## src/rtl/obj_pkg.sv

```systemverilog
// Shared types and constants for the object spawn scheduler.
// Object word layout: [25:23] frame, [22:21] identity, [20:10] hpos, [9:0] vpos.
package obj_pkg;

    localparam int unsigned NUM_SLOTS = 5;
    localparam int unsigned SLOT_W    = 3;
    localparam int unsigned OBJ_W     = 26;

    localparam int unsigned FRAME_LSB = 23;
    localparam int unsigned FRAME_W   = 3;
    localparam int unsigned ID_LSB    = 21;
    localparam int unsigned ID_W      = 2;
    localparam int unsigned HPOS_LSB  = 10;
    localparam int unsigned HPOS_W    = 11;
    localparam int unsigned VPOS_LSB  = 0;
    localparam int unsigned VPOS_W    = 10;

    localparam logic [ID_W-1:0] ID_COLLECT = 2'd0;
    localparam logic [ID_W-1:0] ID_NOTE    = 2'd1;

    typedef enum logic [1:0] {
        StIdle,
        StSelect,
        StOffer,
        StHold
    } spawn_state_e;

    function automatic logic [OBJ_W-1:0] make_obj(
        input logic [ID_W-1:0]   id,
        input logic [HPOS_W-1:0] hpos,
        input logic [VPOS_W-1:0] vpos
    );
        logic [OBJ_W-1:0] w;
        w = '0;
        w[FRAME_LSB +: FRAME_W] = '0;
        w[ID_LSB +: ID_W]       = id;
        w[HPOS_LSB +: HPOS_W]   = hpos;
        w[VPOS_LSB +: VPOS_W]   = vpos;
        return w;
    endfunction

endpackage

```

## src/rtl/obj_spawn_sched_lfsr16.sv

```systemverilog
// 16-bit Galois LFSR (taps 16,14,13,11), free-running, shifts toward bit 0.
module lfsr16 #(
    parameter logic [15:0] SEED = 16'hACE1
) (
    input  logic        clock,
    input  logic        reset,
    output logic [15:0] q
);

    always_ff @(posedge clock) begin
        if (reset) begin
            q <= SEED;
        end else begin
            q <= {1'b0, q[15:1]} ^ (q[0] ? 16'hB400 : 16'h0000);
        end
    end

endmodule

```

## src/rtl/obj_spawn_sched.sv

```systemverilog
// Spawn scheduler: merges timer and MIDI spawn requests and offers one object word
// per valid/ack handshake into the lowest free object slot.
module obj_spawn_sched
    import obj_pkg::*;
#(
    parameter int unsigned SCREEN_WIDTH  = 1024,
    parameter int unsigned BASE_INTERVAL = 120,
    parameter int unsigned INTERVAL_STEP = 8,
    parameter int unsigned MIN_INTERVAL  = 30,
    parameter int unsigned VPOS_MIN      = 64,
    parameter logic [15:0] LFSR_SEED     = 16'hACE1
) (
    input  logic                 clock,
    input  logic                 reset,
    input  logic                 enable,
    input  logic                 vsync_pulse,
    input  logic [3:0]           speed,
    input  logic [NUM_SLOTS-1:0] slot_busy,
    input  logic                 midi_ready,
    input  logic [6:0]           key1_index,
    output logic                 spawn_valid,
    output logic [SLOT_W-1:0]    spawn_slot,
    output logic [OBJ_W-1:0]     spawn_obj,
    input  logic                 spawn_ack,
    output logic [7:0]           drop_count
);

    spawn_state_e state_q, state_d;

    logic [11:0]       timer_q, timer_d;
    logic              timer_pend_q, timer_pend_d;
    logic              midi_pend_q, midi_pend_d;
    logic              served_midi_q, served_midi_d;
    logic [4:0]        key_q, key_d;
    logic [SLOT_W-1:0] slot_q, slot_d;
    logic [OBJ_W-1:0]  obj_q, obj_d;
    logic [7:0]        drop_q, drop_d;

    logic [15:0] lfsr_q;
    logic        unused_lfsr;

    lfsr16 #(
        .SEED (LFSR_SEED)
    ) u_lfsr (
        .clock (clock),
        .reset (reset),
        .q     (lfsr_q)
    );

    assign unused_lfsr = ^lfsr_q[15:9];

    logic [11:0] step_total;
    logic [11:0] reload;
    logic        frame_ev, tick, midi_ev;

    assign frame_ev = enable && vsync_pulse;
    assign tick     = frame_ev && (timer_q == 12'd1);
    assign midi_ev  = enable && midi_ready && (key1_index != 7'd0);

    // Reload saturates at the floor when the speed reduction meets or exceeds the base.
    always_comb begin
        step_total = 12'(speed) * 12'(INTERVAL_STEP);
        if (step_total >= 12'(BASE_INTERVAL) ||
            (12'(BASE_INTERVAL) - step_total) < 12'(MIN_INTERVAL)) begin
            reload = 12'(MIN_INTERVAL);
        end else begin
            reload = 12'(BASE_INTERVAL) - step_total;
        end
    end

    logic              free_found;
    logic [SLOT_W-1:0] free_slot;

    always_comb begin
        free_found = 1'b0;
        free_slot  = '0;
        for (int i = NUM_SLOTS - 1; i >= 0; i--) begin
            if (!slot_busy[i]) begin
                free_found = 1'b1;
                free_slot  = SLOT_W'(i + 1);
            end
        end
    end

    logic [HPOS_W-1:0] spawn_hpos;
    logic [VPOS_W-1:0] timer_vpos, note_vpos;

    assign spawn_hpos = HPOS_W'(SCREEN_WIDTH - 1);
    assign timer_vpos = VPOS_W'(VPOS_MIN) + {1'b0, lfsr_q[8:0]};
    assign note_vpos  = VPOS_W'(VPOS_MIN) + {1'b0, key_q, 4'b0000};

    logic timer_clr, midi_clr, sel_drop, load_offer;

    always_comb begin
        state_d    = state_q;
        timer_clr  = 1'b0;
        midi_clr   = 1'b0;
        sel_drop   = 1'b0;
        load_offer = 1'b0;

        case (state_q)
            StIdle: begin
                if (timer_pend_q || midi_pend_q) state_d = StSelect;
            end
            StSelect: begin
                if (!timer_pend_q && !midi_pend_q) begin
                    state_d = StIdle;
                end else if (!free_found) begin
                    // Timer spawns are discarded when full; MIDI keeps waiting.
                    timer_clr = 1'b1;
                    sel_drop  = timer_pend_q;
                    state_d   = StIdle;
                end else begin
                    load_offer = 1'b1;
                    state_d    = StOffer;
                end
            end
            StOffer: begin
                if (spawn_ack) begin
                    state_d = StHold;
                    if (served_midi_q) midi_clr = 1'b1;
                    else               timer_clr = 1'b1;
                end
            end
            StHold:  state_d = StIdle;
            default: state_d = StIdle;
        endcase

        if (!enable) begin
            state_d    = StIdle;
            sel_drop   = 1'b0;
            load_offer = 1'b0;
        end
    end

    always_comb begin
        timer_d       = timer_q;
        timer_pend_d  = 1'b0;
        midi_pend_d   = 1'b0;
        key_d         = key_q;
        served_midi_d = served_midi_q;
        slot_d        = slot_q;
        obj_d         = obj_q;
        drop_d        = drop_q;

        if (frame_ev) timer_d = (timer_q == 12'd1) ? reload : timer_q - 12'd1;

        // New requests win over a same-cycle clear so nothing is silently lost.
        if (enable) begin
            timer_pend_d = tick || (timer_pend_q && !timer_clr);
            midi_pend_d  = midi_ev || (midi_pend_q && !midi_clr);
        end

        if (midi_ev) key_d = 5'(key1_index - 7'd48);

        if (load_offer) begin
            served_midi_d = midi_pend_q;
            slot_d        = free_slot;
            obj_d         = midi_pend_q ? make_obj(ID_NOTE, spawn_hpos, note_vpos)
                                        : make_obj(ID_COLLECT, spawn_hpos, timer_vpos);
        end

        if (((tick && timer_pend_q && !timer_clr) || sel_drop) && drop_q != 8'hFF) begin
            drop_d = drop_q + 8'd1;
        end
    end

    always_ff @(posedge clock) begin
        if (reset) begin
            state_q       <= StIdle;
            timer_q       <= 12'(BASE_INTERVAL);
            timer_pend_q  <= 1'b0;
            midi_pend_q   <= 1'b0;
            served_midi_q <= 1'b0;
            key_q         <= '0;
            slot_q        <= '0;
            obj_q         <= '0;
            drop_q        <= '0;
        end else begin
            state_q       <= state_d;
            timer_q       <= timer_d;
            timer_pend_q  <= timer_pend_d;
            midi_pend_q   <= midi_pend_d;
            served_midi_q <= served_midi_d;
            key_q         <= key_d;
            slot_q        <= slot_d;
            obj_q         <= obj_d;
            drop_q        <= drop_d;
        end
    end

    assign spawn_valid = (state_q == StOffer);
    assign spawn_slot  = slot_q;
    assign spawn_obj   = obj_q;
    assign drop_count  = drop_q;

endmodule

```

## config.mk

```make
export PLATFORM = ihp-sg13g2
export DESIGN_NAME = obj_spawn_sched
export DESIGN_NICKNAME = d
export VERILOG_FILES = /design/src/rtl/obj_pkg.sv /design/src/rtl/obj_spawn_sched_lfsr16.sv /design/src/rtl/obj_spawn_sched.sv
export SDC_FILE = /design/constraint.sdc
export NUM_CORES = 1
export LEC_CHECK = 0
export BUFFER_PORTS_ARGS = -buffer_cell sg13g2_buf_2
export CAP_MARGIN = 20
export CORE_ASPECT_RATIO = 0.6
export CORE_MARGIN = 25
export CORE_UTILIZATION = 40
export DETAILED_ROUTE_END_ITERATION = 12
export SLEW_MARGIN = 40
export SYNTH_ARGS = -nofsm -noshare
export SYNTH_HDL_FRONTEND = slang
export SYNTH_SLANG_ARGS = --single-unit
export TNS_END_PERCENT = 10
```

## constraint.sdc

```tcl
create_clock -name clock -period 1.67 [get_ports clock]
set_clock_uncertainty 0.2 [all_clocks]
set_input_delay 0.4175 -clock clock [delete_from_list [all_inputs] [get_ports clock]]
set_output_delay 0.4175 -clock clock [all_outputs]
set_load 0.01 [all_outputs]
```

==> flow_summary.toml, run 1 <==
[outcome]
status = "finished, violations left"
violations = "max-fanout violations"

[finish]
drive_gt1_frac = 0.1737
nets = 492
ff_latch_area_um2 = 2939
final_cells = 472
nFillCells = 723
stdcell_area_um2 = 7238
multiInputGateArea_um2 = 2279
utilization = 0.5523
area_delta_synth_final_pct = 31.26
diodes = 0

[routing]
highest_layer = "Metal4"
drt_first_pass_iters = 4
totalWireLength_um = 10640
wl_metal2_um = 4986
post_drt_wl_per_cell_um = 22.55
wl_metal3_um = 5596
drt_iter0_markers = 145
drtAntennaViolNets = 0
drc = 0
via_count = 2503
wl_metal4_um = 60
drt-vias-per-instance = 5.303

[worst_hold_path]
min-delay-path-class = "flop to flop"

[setup_path]
start_kind = "flop"
crit_arrival_ns = 0.80
setup.worst_path.class = "flop to output pin"
critPathMaxFanout = 4
worst_path_max_delay_cell = "dfrbpq_1"
crit_path_cell_trace = "nand2b_1 -> inv_1 -> buf_2"
worstPathRequired_ns = 1.05
cpPeakStageDelay_ns = 0.20
critPathCaptureType = "output pin"
critPathTopFamily = "flip-flops"
worst-path-buf-inv = 2

[sta]
tns_ns = 0
finalCritPeriodShare = 0.8496
drv_fanout = 1
finalSetupViolations = 0
worstMarginPinSlew_ns = 0.2928
final_max_slew_viol_count = 0
timing.fmax_mhz = 704.8
rsz0062_at_grt = "no"
max_slew_margin = 0.8832
hold_viol = 0
period_needed_ns = 1.419

[placed_design]
place_area_um2 = 6467
dpl.cell_count = 451
place_hpwl_um = 8572
port_buffers = 54
gp_congestion = 0.5303

[synth]
seq_area_frac_synth = 0.5331
synthTopCellsByArea = "dfrbpq_1 53%, a21oi_1 4.3%, nand2_1 4.2%"
ys_warn_count = 1
syn_area_um2 = 5514
ys_ff_latch = 60
syn_inst = 333
synthTopCellsByCount = "60 x dfrbpq_1, 32 x nand2_1, 26 x a21oi_1, 26 x buf_1, 21 x nand3_1"
syn_area_per_cell_um2 = 16.56
synth_cell_types = 33
synth_top_area_frac = 0.5331
yosys_most_used_dff = "dfrbpq_1"
synth_most_common_cell = "dfrbpq_1"
synth_top_area_cell = "dfrbpq_1"

[clock_tree]
post-cts-setup-buffers = 0
clock-sinks = 60
cts_hold_repair.buffers = 0
clk_pin_slew_ns = 0.03
clock_latency_ns = 0.29
cts-resized-gates = 0
cts_buffers = 17
cts-root-buf = "buf_8"
htree_levels = 4
cts_tree = "built"
cts_buffer_depth = 2

[die]
die_w_um = 201.6
fp.dieH_um = 140.9
num_tap_cells = 0
core_region_area_um2 = 13100
dieArea_um2 = 28410
rows = 23
initial_utilization = 0.4208
boundaryPins = 60

[power]
power_frac_seq = 0.485
swShare = 0.1550
switchingPower_w = 0.0006380
peakVddDrop_v = 0.006139
pwr-share-comb = 0.037
p_int_w = 0.003478
finalPower_w = 0.004116
powerDensity_nw_per_um2 = 568.7
p_leak_nw = 409.4
clockPowerShare = 0.478

[global_routing]
grt_max_degree = 17
antenna_found_initial = 0
grt.total_usage = 0.05219
grt_pass1_vias = 2628
gr-total-overflow = 0
grt_pass1_wl_um = 16470

[run]
drv_cap = 0
layer usage:
metal	track usage	vias up
Metal1	-	1377
Metal2	0.1114	1102
Metal5	0	-
Metal4	0	0
Metal3	0.09832	24
layout make-up:
| cell class | count | share of cell area |
|---|---|---|
| Multi-Input combinational cell | 230 | 0.3149 |
| Inverter | 12 | 0.009025 |
| Clock inverter | 4 | 0.003008 |
| Clock buffer | 17 | 0.1035 |
| Timing Repair Buffer | 84 | 0.09827 |
| Sequential cell | 60 | 0.4061 |
| Tie cell | 65 | 0.06518 |
cells by family after synthesis:
logic type | after synthesis | share of synthesized area
other | 2 | 0.002632
buffers and inverters | 41 | 0.05100
AND/OR/NAND/NOR | 165 | 0.2853
flip-flops | 60 | 0.5331
XOR/XNOR | 11 | 0.02896
AO/OA/AOI/OAI | 50 | 0.08588
multiplexers | 4 | 0.01316
final timing paths:
| kind | from | depth (start not counted) | slack [ns] | end |
|---|---|---|---|---|
| worst max-delay path | state_q[0]$_SDFFE_PP0P_ | 3 | 0.25 | spawn_valid |
| worst min register to register | u_lfsr.q[9]$_SDFF_PP0_ | 1 | 0.06 | u_lfsr.q[8]$_SDFF_PP0_ |
| worst min-delay path | u_lfsr.q[9]$_SDFF_PP0_ | 1 | 0.06 | u_lfsr.q[8]$_SDFF_PP0_ |
| worst max register to register | timer_q[3]$_SDFFE_PP1P_ | 5 | 0.25 | drop_count[4]$_SDFFE_PP0P_ |
worst register-to-register path, delay by kind of cell (launching register included):
| kind | cells | stage delay (ns) |
|---|---|---|
| AND/OR/NAND/NOR | 3 | 0.61 |
| AO/OA/AOI/OAI | 2 | 0.28 |
| flip-flops | 1 | 0.20 |
layout by cell type, fill, tap and decap left out, drive strengths merged:
cell,n
xor2,4
xnor2,7
tielo,5
or4,4
nor2,21
nand3,21
a21oi,26
nor4,6
a21o,1
nand3b,7
buf,101
or2,14
mux2,4
nand4,4
nor3,17
tiehi,60
or3,2
and2,6
o21ai,20
nand2,33
a221oi,3
nand2b,10
inv,16
and4,3
and3,4
nor2b,13
dfrbpq,60
flip-flops by register name, summed over array words and instances (netlist names):
signal and count:
midi_pend_q 1, drop_count 8, u_lfsr.q 16, spawn_slot 3
state_q 2, timer_q 12, key_q 5, timer_pend_q 1
spawn_obj 12
power groups by stage:
stage	combinational (W)	clock, W	sequential (W)
2_1_floorplan	0.0000994	0	0.00201
3_3_place_gp	0.000149	0	0.00201
3_5_place_dp	0.000151	0	0.00201
4_1_cts	0.000152	0.00200	0.00200
5_1_grt	0.000175	0.00207	0.00200
6_report	0.000152	0.00197	0.00200
per-stage QoR:
stage | hold slack [ns] | setup slack (ns)
floorplan | 0.04636 | 0.2144
global placement | 0.04855 | 0.08582
detailed placement | 0.05077 | 0.04529
CTS | 0.05567 | 0.2248
global route | 0.07400 | 0.1281
finish | 0.05559 | 0.2512
(Power assumes the default switching activity.)
==> run 2: changes to the inputs <==
==> constraint.sdc (replaced) <==
create_clock -name clock -period 1.39 [get_ports clock]
set_clock_uncertainty 0.2 [all_clocks]
set_input_delay 0.3475 -clock clock [delete_from_list [all_inputs] [get_ports clock]]
set_output_delay 0.3475 -clock clock [all_outputs]
set_load 0.01 [all_outputs]
==> run 2 against run 1 <==
  * The run still ends with max-fanout violations unresolved
  * Die area stayed put
  * Worst hold slack worse by 0.010 ns
  * Sequential cell count unchanged
  * Critical endpoint is now drop_count[6]$_SDFFE_PP0P_
  * Sequential share of layout area decreased by 1.6 points
==> flow_summary.toml, run 2 (synthesis gave the netlist of run 1 again) <==
[finish]
layout_common_cells = "61 x buf_2, 60 x tiehi, 55 x dfrbpq_1, 47 x buf_1, 32 x nand2_1"
drive_gt1_frac = 0.2008
nFillCells = 700
stdcell_area_um2 = 7564
diodes = 0
largest_reg_flops = 16
nets = 523
final_common_cell = "buf_2"
area_delta_synth_final_pct = 37.18
regMostFlops = "u_lfsr.q"

[sta]
finalCritPeriodShare = 0.9739
worstMarginPinSlew_ns = 0.2438
rsz0062_at_grt = "yes"
drv_fanout = 1
finalSetupViolations = 0
final_max_slew_viol_count = 0
worst_slack_ns = 0.03621
timing.fmax_mhz = 738.7
max_slew_margin = 0.9028
hold_viol = 0
period_needed_ns = 1.354

[die]
rows = 23
boundaryPins = 60
core_region_area_um2 = 13100
initial_utilization = 0.4208
dieArea_um2 = 28410
num_tap_cells = 0
die_w_um = 201.6
fp.dieH_um = 140.9

[global_routing]
grt_pass1_wl_um = 17240
grt.total_usage = 0.05417
antenna_found_initial = 0
grt_pass1_vias = 2754
grt_max_degree = 17
gr-total-overflow = 0

[setup_path]
r2r-start = "timer_q[6]$_SDFFE_PP1P_"
crit_arrival_ns = 1.30
cp-startpoint = "timer_q[6]$_SDFFE_PP1P_"
critPathCaptureType = "flop"
rr_endpoint = "drop_count[6]$_SDFFE_PP0P_"
endpoint = "drop_count[6]$_SDFFE_PP0P_"
rrSetupSlack_ns = 0.04
setup.worst_path.class = "flop to flop"
worstPathRequired_ns = 1.34
r2r_cells = 6
start_kind = "flop"
critPathMaxFanout = 5

[placed_design]
port_buffers = 54
gp_congestion = 0.5274
dp_slack_ns = -0.08856
place_area_um2 = 6724
place_hpwl_um = 8838

[routing]
drt_iter0_markers = 179
drt_first_pass_iters = 4
via_count = 2636
totalWireLength_um = 11130
drtAntennaViolNets = 0
post_drt_wl_per_cell_um = 22.13
drt-vias-per-instance = 5.241
drc = 0

[clock_tree]
cts_buffer_depth = 2
clock_latency_ns = 0.30
clock-sinks = 60
htree_levels = 4
cts_hold_repair.buffers = 0
cts_tree = "built"
cts-root-buf = "buf_8"
clk_pin_slew_ns = 0.03
cts_buffers = 17

[outcome]
violations = "max-fanout violations"
status = "finished, violations left"

[power]
powerDensity_nw_per_um2 = 657.2
peakVddDrop_v = 0.007720
finalPower_w = 0.004971
p_leak_nw = 395.1

[run]
drv_cap = 0

[worst_hold_path]
min-delay-path-class = "input port to flop"
[run 2: repair_timing]
item	in CTS	in global routing
pin swaps	1	9
setup buffers	1	4
resized for setup	0	9
setup endpoints to repair	3	7
[run 2: how the worst min path moves through the flow]
stage	slack [ns]	cells past startpoint	from	to
5_1_grt	0.04	3	key1_index[2]	key_q[2]$_SDFFE_PP0P_
6_report	0.05	3	key1_index[1]	key_q[1]$_SDFFE_PP0P_
4_1_cts	0.04	3	key1_index[1]	key_q[1]$_SDFFE_PP0P_
3_3_place_gp	0.05	1	u_lfsr.q[15]$_SDFF_PP1_	u_lfsr.q[14]$_SDFF_PP0_
3_5_place_dp	0.05	1	u_lfsr.q[10]$_SDFF_PP1_	u_lfsr.q[9]$_SDFF_PP0_
2_1_floorplan	0.05	1	u_lfsr.q[15]$_SDFF_PP1_	u_lfsr.q[14]$_SDFF_PP0_
[run 2: final cells by class]
type	instances	area (µm²)	area share
clock buffer	17	749.3	0.09906
clock inverter	4	21.77	0.002878
sequential	60	2948	0.3898
timing repair buffer	115	1023	0.1353
multi-input combinational	230	2283	0.3018
inverter	12	67.13	0.008875
tie	65	471.7	0.06237
[run 2: critical path, stage by stage, from the launching register on]
cell and delay (ns):
dfrbpq_2 0.19, nor4_2 0.16, nand3_1 0.13, nor4_2 0.14
buf_2 0.14, o21ai_1 0.09, a221oi_1 0.16
[run 2: report_power, final]
part,total [W],internal (W),switching [W]
sequential,0.00240,0.00237,0.0000252
combinational,0.000197,0.0000877,0.000109
clock,0.00238,0.00173,0.000648
[run 2: routing by layer]
| metal | GRT usage | vias up | routed length [µm] |
|---|---|---|---|
| Metal1 | - | 1444 | - |
| Metal2 | 0.1156 | 1148 | 5131 |
| Metal3 | 0.1019 | 44 | 5798 |
| Metal4 | 0.0001571 | 0 | 203 |
| Metal5 | 0 | - | 0 |
[run 2: metrics by stage]
stage,hold slack [ns],std cells,setup TNS [ns],util
floorplan,0.04636,396,0,-
global placement,0.04800,477,-0.5484,0.5132
detailed placement,0.05191,477,-1.007,0.5132
CTS,0.03638,499,0,0.5727
global route,0.04332,503,-0.06524,0.5773
finish,0.04555,503,0,0.5773
==> run 3: changes to the inputs <==
==> constraint.sdc (replaced) <==
create_clock -name clock -period 1.3 [get_ports clock]
set_clock_uncertainty 0.2 [all_clocks]
set_input_delay 0.325 -clock clock [delete_from_list [all_inputs] [get_ports clock]]
set_output_delay 0.325 -clock clock [all_outputs]
set_load 0.01 [all_outputs]
==> run 3 against run 2 <==
  * The run ends with max-fanout violations, negative setup slack unresolved
  * Worst hold slack worse by 0.019 ns
  * Worst setup slack got worse by 0.053 ns
  * Via count rose by 0.87%
  * Sequential cell count unchanged
  * Wire length rose by 2.4%
  * Power grew 7.1%
  * Global-route usage up 0.090 points
  * First-iteration DRC count fell by 27%
  * Combinational power increased by 14%
  * Fmax is 2.8% higher
  * Sequential power increased by 7%
  * Clock-buffer cell count did not move
  * Largest cell class unchanged
==> flow_summary.toml, run 3 (synthesis gave the netlist of run 1 again) <==
[routing]
post_drt_wl_per_cell_um = 21.97
drtAntennaViolNets = 0
drt_iter0_markers = 130
drt-vias-per-instance = 5.123
totalWireLength_um = 11400
via_count = 2659
drc = 0
drt_first_pass_iters = 5

[power]
peakVddDrop_v = 0.01200
p_leak_nw = 381.9
finalPower_w = 0.005324
powerDensity_nw_per_um2 = 692.3

[clock_tree]
cts_buffers = 17
clock-sinks = 60
cts_tree = "built"
cts_hold_repair.buffers = 0
clk_pin_slew_ns = 0.03
cts-root-buf = "buf_8"
clock_latency_ns = 0.29
htree_levels = 4
cts_buffer_depth = 2

[worst_hold_path]
min-delay-path-class = "input port to flop"

[outcome]
violations = "max-fanout violations, negative setup slack"
status = "finished, violations left"

[die]
rows = 23
num_tap_cells = 0
initial_utilization = 0.4208
core_region_area_um2 = 13100
fp.dieH_um = 140.9
boundaryPins = 60
die_w_um = 201.6
dieArea_um2 = 28410

[run]
drv_cap = 0

[finish]
layout_common_cells = "73 x buf_2, 60 x tiehi, 54 x buf_1, 53 x dfrbpq_1, 32 x nand2_1"
drive_gt1_frac = 0.2235
largest_reg_flops = 16
regMostFlops = "u_lfsr.q"
final_common_cell = "buf_2"
nFillCells = 732
diodes = 0
nets = 539
multiInputGateArea_um2 = 2299
utilization = 0.5870
ff_latch_area_um2 = 2952
area_delta_synth_final_pct = 39.49

[setup_path]
crit_arrival_ns = 1.26
worst_path_max_delay_cell = "dfrbpq_2"
critPathMaxFanout = 5
crit_path_cell_trace = "nand2b_1 -> nor3_2 -> nor4_2 -> buf_2 -> or2_1 -> a221oi_1"
worstPathRequired_ns = 1.24
rrSetupSlack_ns = -0.02
start_kind = "flop"
setup.worst_path.class = "flop to flop"
critPathCaptureType = "flop"
cpPeakStageDelay_ns = 0.20

[placed_design]
dp_slack_ns = -0.1582
place_hpwl_um = 9084
gp_congestion = 0.5312
port_buffers = 54

[sta]
finalSetupViolations = 2
finalCritPeriodShare = 1.013
max_slew_margin = 0.9171
timing.fmax_mhz = 759.3
final_max_slew_viol_count = 0
worstMarginPinSlew_ns = 0.2079
worst_slack_ns = -0.01699
hold_viol = 0
drv_fanout = 1
rsz0062_at_grt = "yes"
period_needed_ns = 1.317

[global_routing]
grt_pass1_vias = 2903
gr-total-overflow = 0
antenna_found_initial = 0
grt_max_degree = 17
grt_pass1_wl_um = 17680
grt.total_usage = 0.05507
## run 3: routing by layer
layer   vias up  GRT usage  wire [µm]
Metal1     1479          -          -
Metal2     1137     0.1235       5587
Metal3       43    0.09906       5689
Metal4        0          0        125
Metal5        -          0          0
## run 3: metrics by stage
step                std cells  TNS [ns]  hold WS (ns)  instance area (µm²)
floorplan                 396   -0.2334       0.04636                 5971
global placement          495    -2.876       0.04850                 6833
detailed placement        495    -3.502       0.05852                 6833
CTS                       518  -0.02969       0.01610                 7630
global route              519   -0.7134       0.03054                 7691
finish                    519  -0.02974       0.02648                 7691
## run 3: worst paths after layout
check,from,depth (start not counted),end
max reg2reg,state_q[1]$_SDFFE_PP0P_,6,drop_count[4]$_SDFFE_PP0P_
min,key1_index[0],3,key_q[0]$_SDFFE_PP0P_
min reg2reg,u_lfsr.q[9]$_SDFF_PP0_,1,u_lfsr.q[8]$_SDFF_PP0_
max,state_q[1]$_SDFFE_PP0P_,6,drop_count[4]$_SDFFE_PP0P_
## run 3: timing repair
item,4_1_cts,5_1_grt
pin swaps,8,9
resized for setup,3,18
endpoints found under the setup margin,8,46
setup buffers,2,2
hold endpoints to repair,0,0
## run 3: critical path, delay by kind of cell, from the launching register on
kind | cells | cell delay (ns)
buffers and inverters | 1 | 0.11
AOI/OAI and AO/OA | 1 | 0.15
DFF | 1 | 0.20
and+or+nand+nor | 4 | 0.51
## run 3: final cells by class
cell class / count / area share
repair buffers: 131 / 0.1470
inverters: 12 / 0.008728
clock inverters: 4 / 0.002831
tie cells: 65 / 0.06134
multi-input cells: 230 / 0.2989
clock buffers: 17 / 0.09743
flip-flops and latches: 60 / 0.3838
## run 3: report_power, final
part | switching, W | internal (W) | total (W)
Clock | 0.000689 | 0.00185 | 0.00253
Combinational | 0.000126 | 0.0000995 | 0.000225
Sequential | 0.0000244 | 0.00254 | 0.00256
Total | 0.000839 | 0.00449 | 0.00532
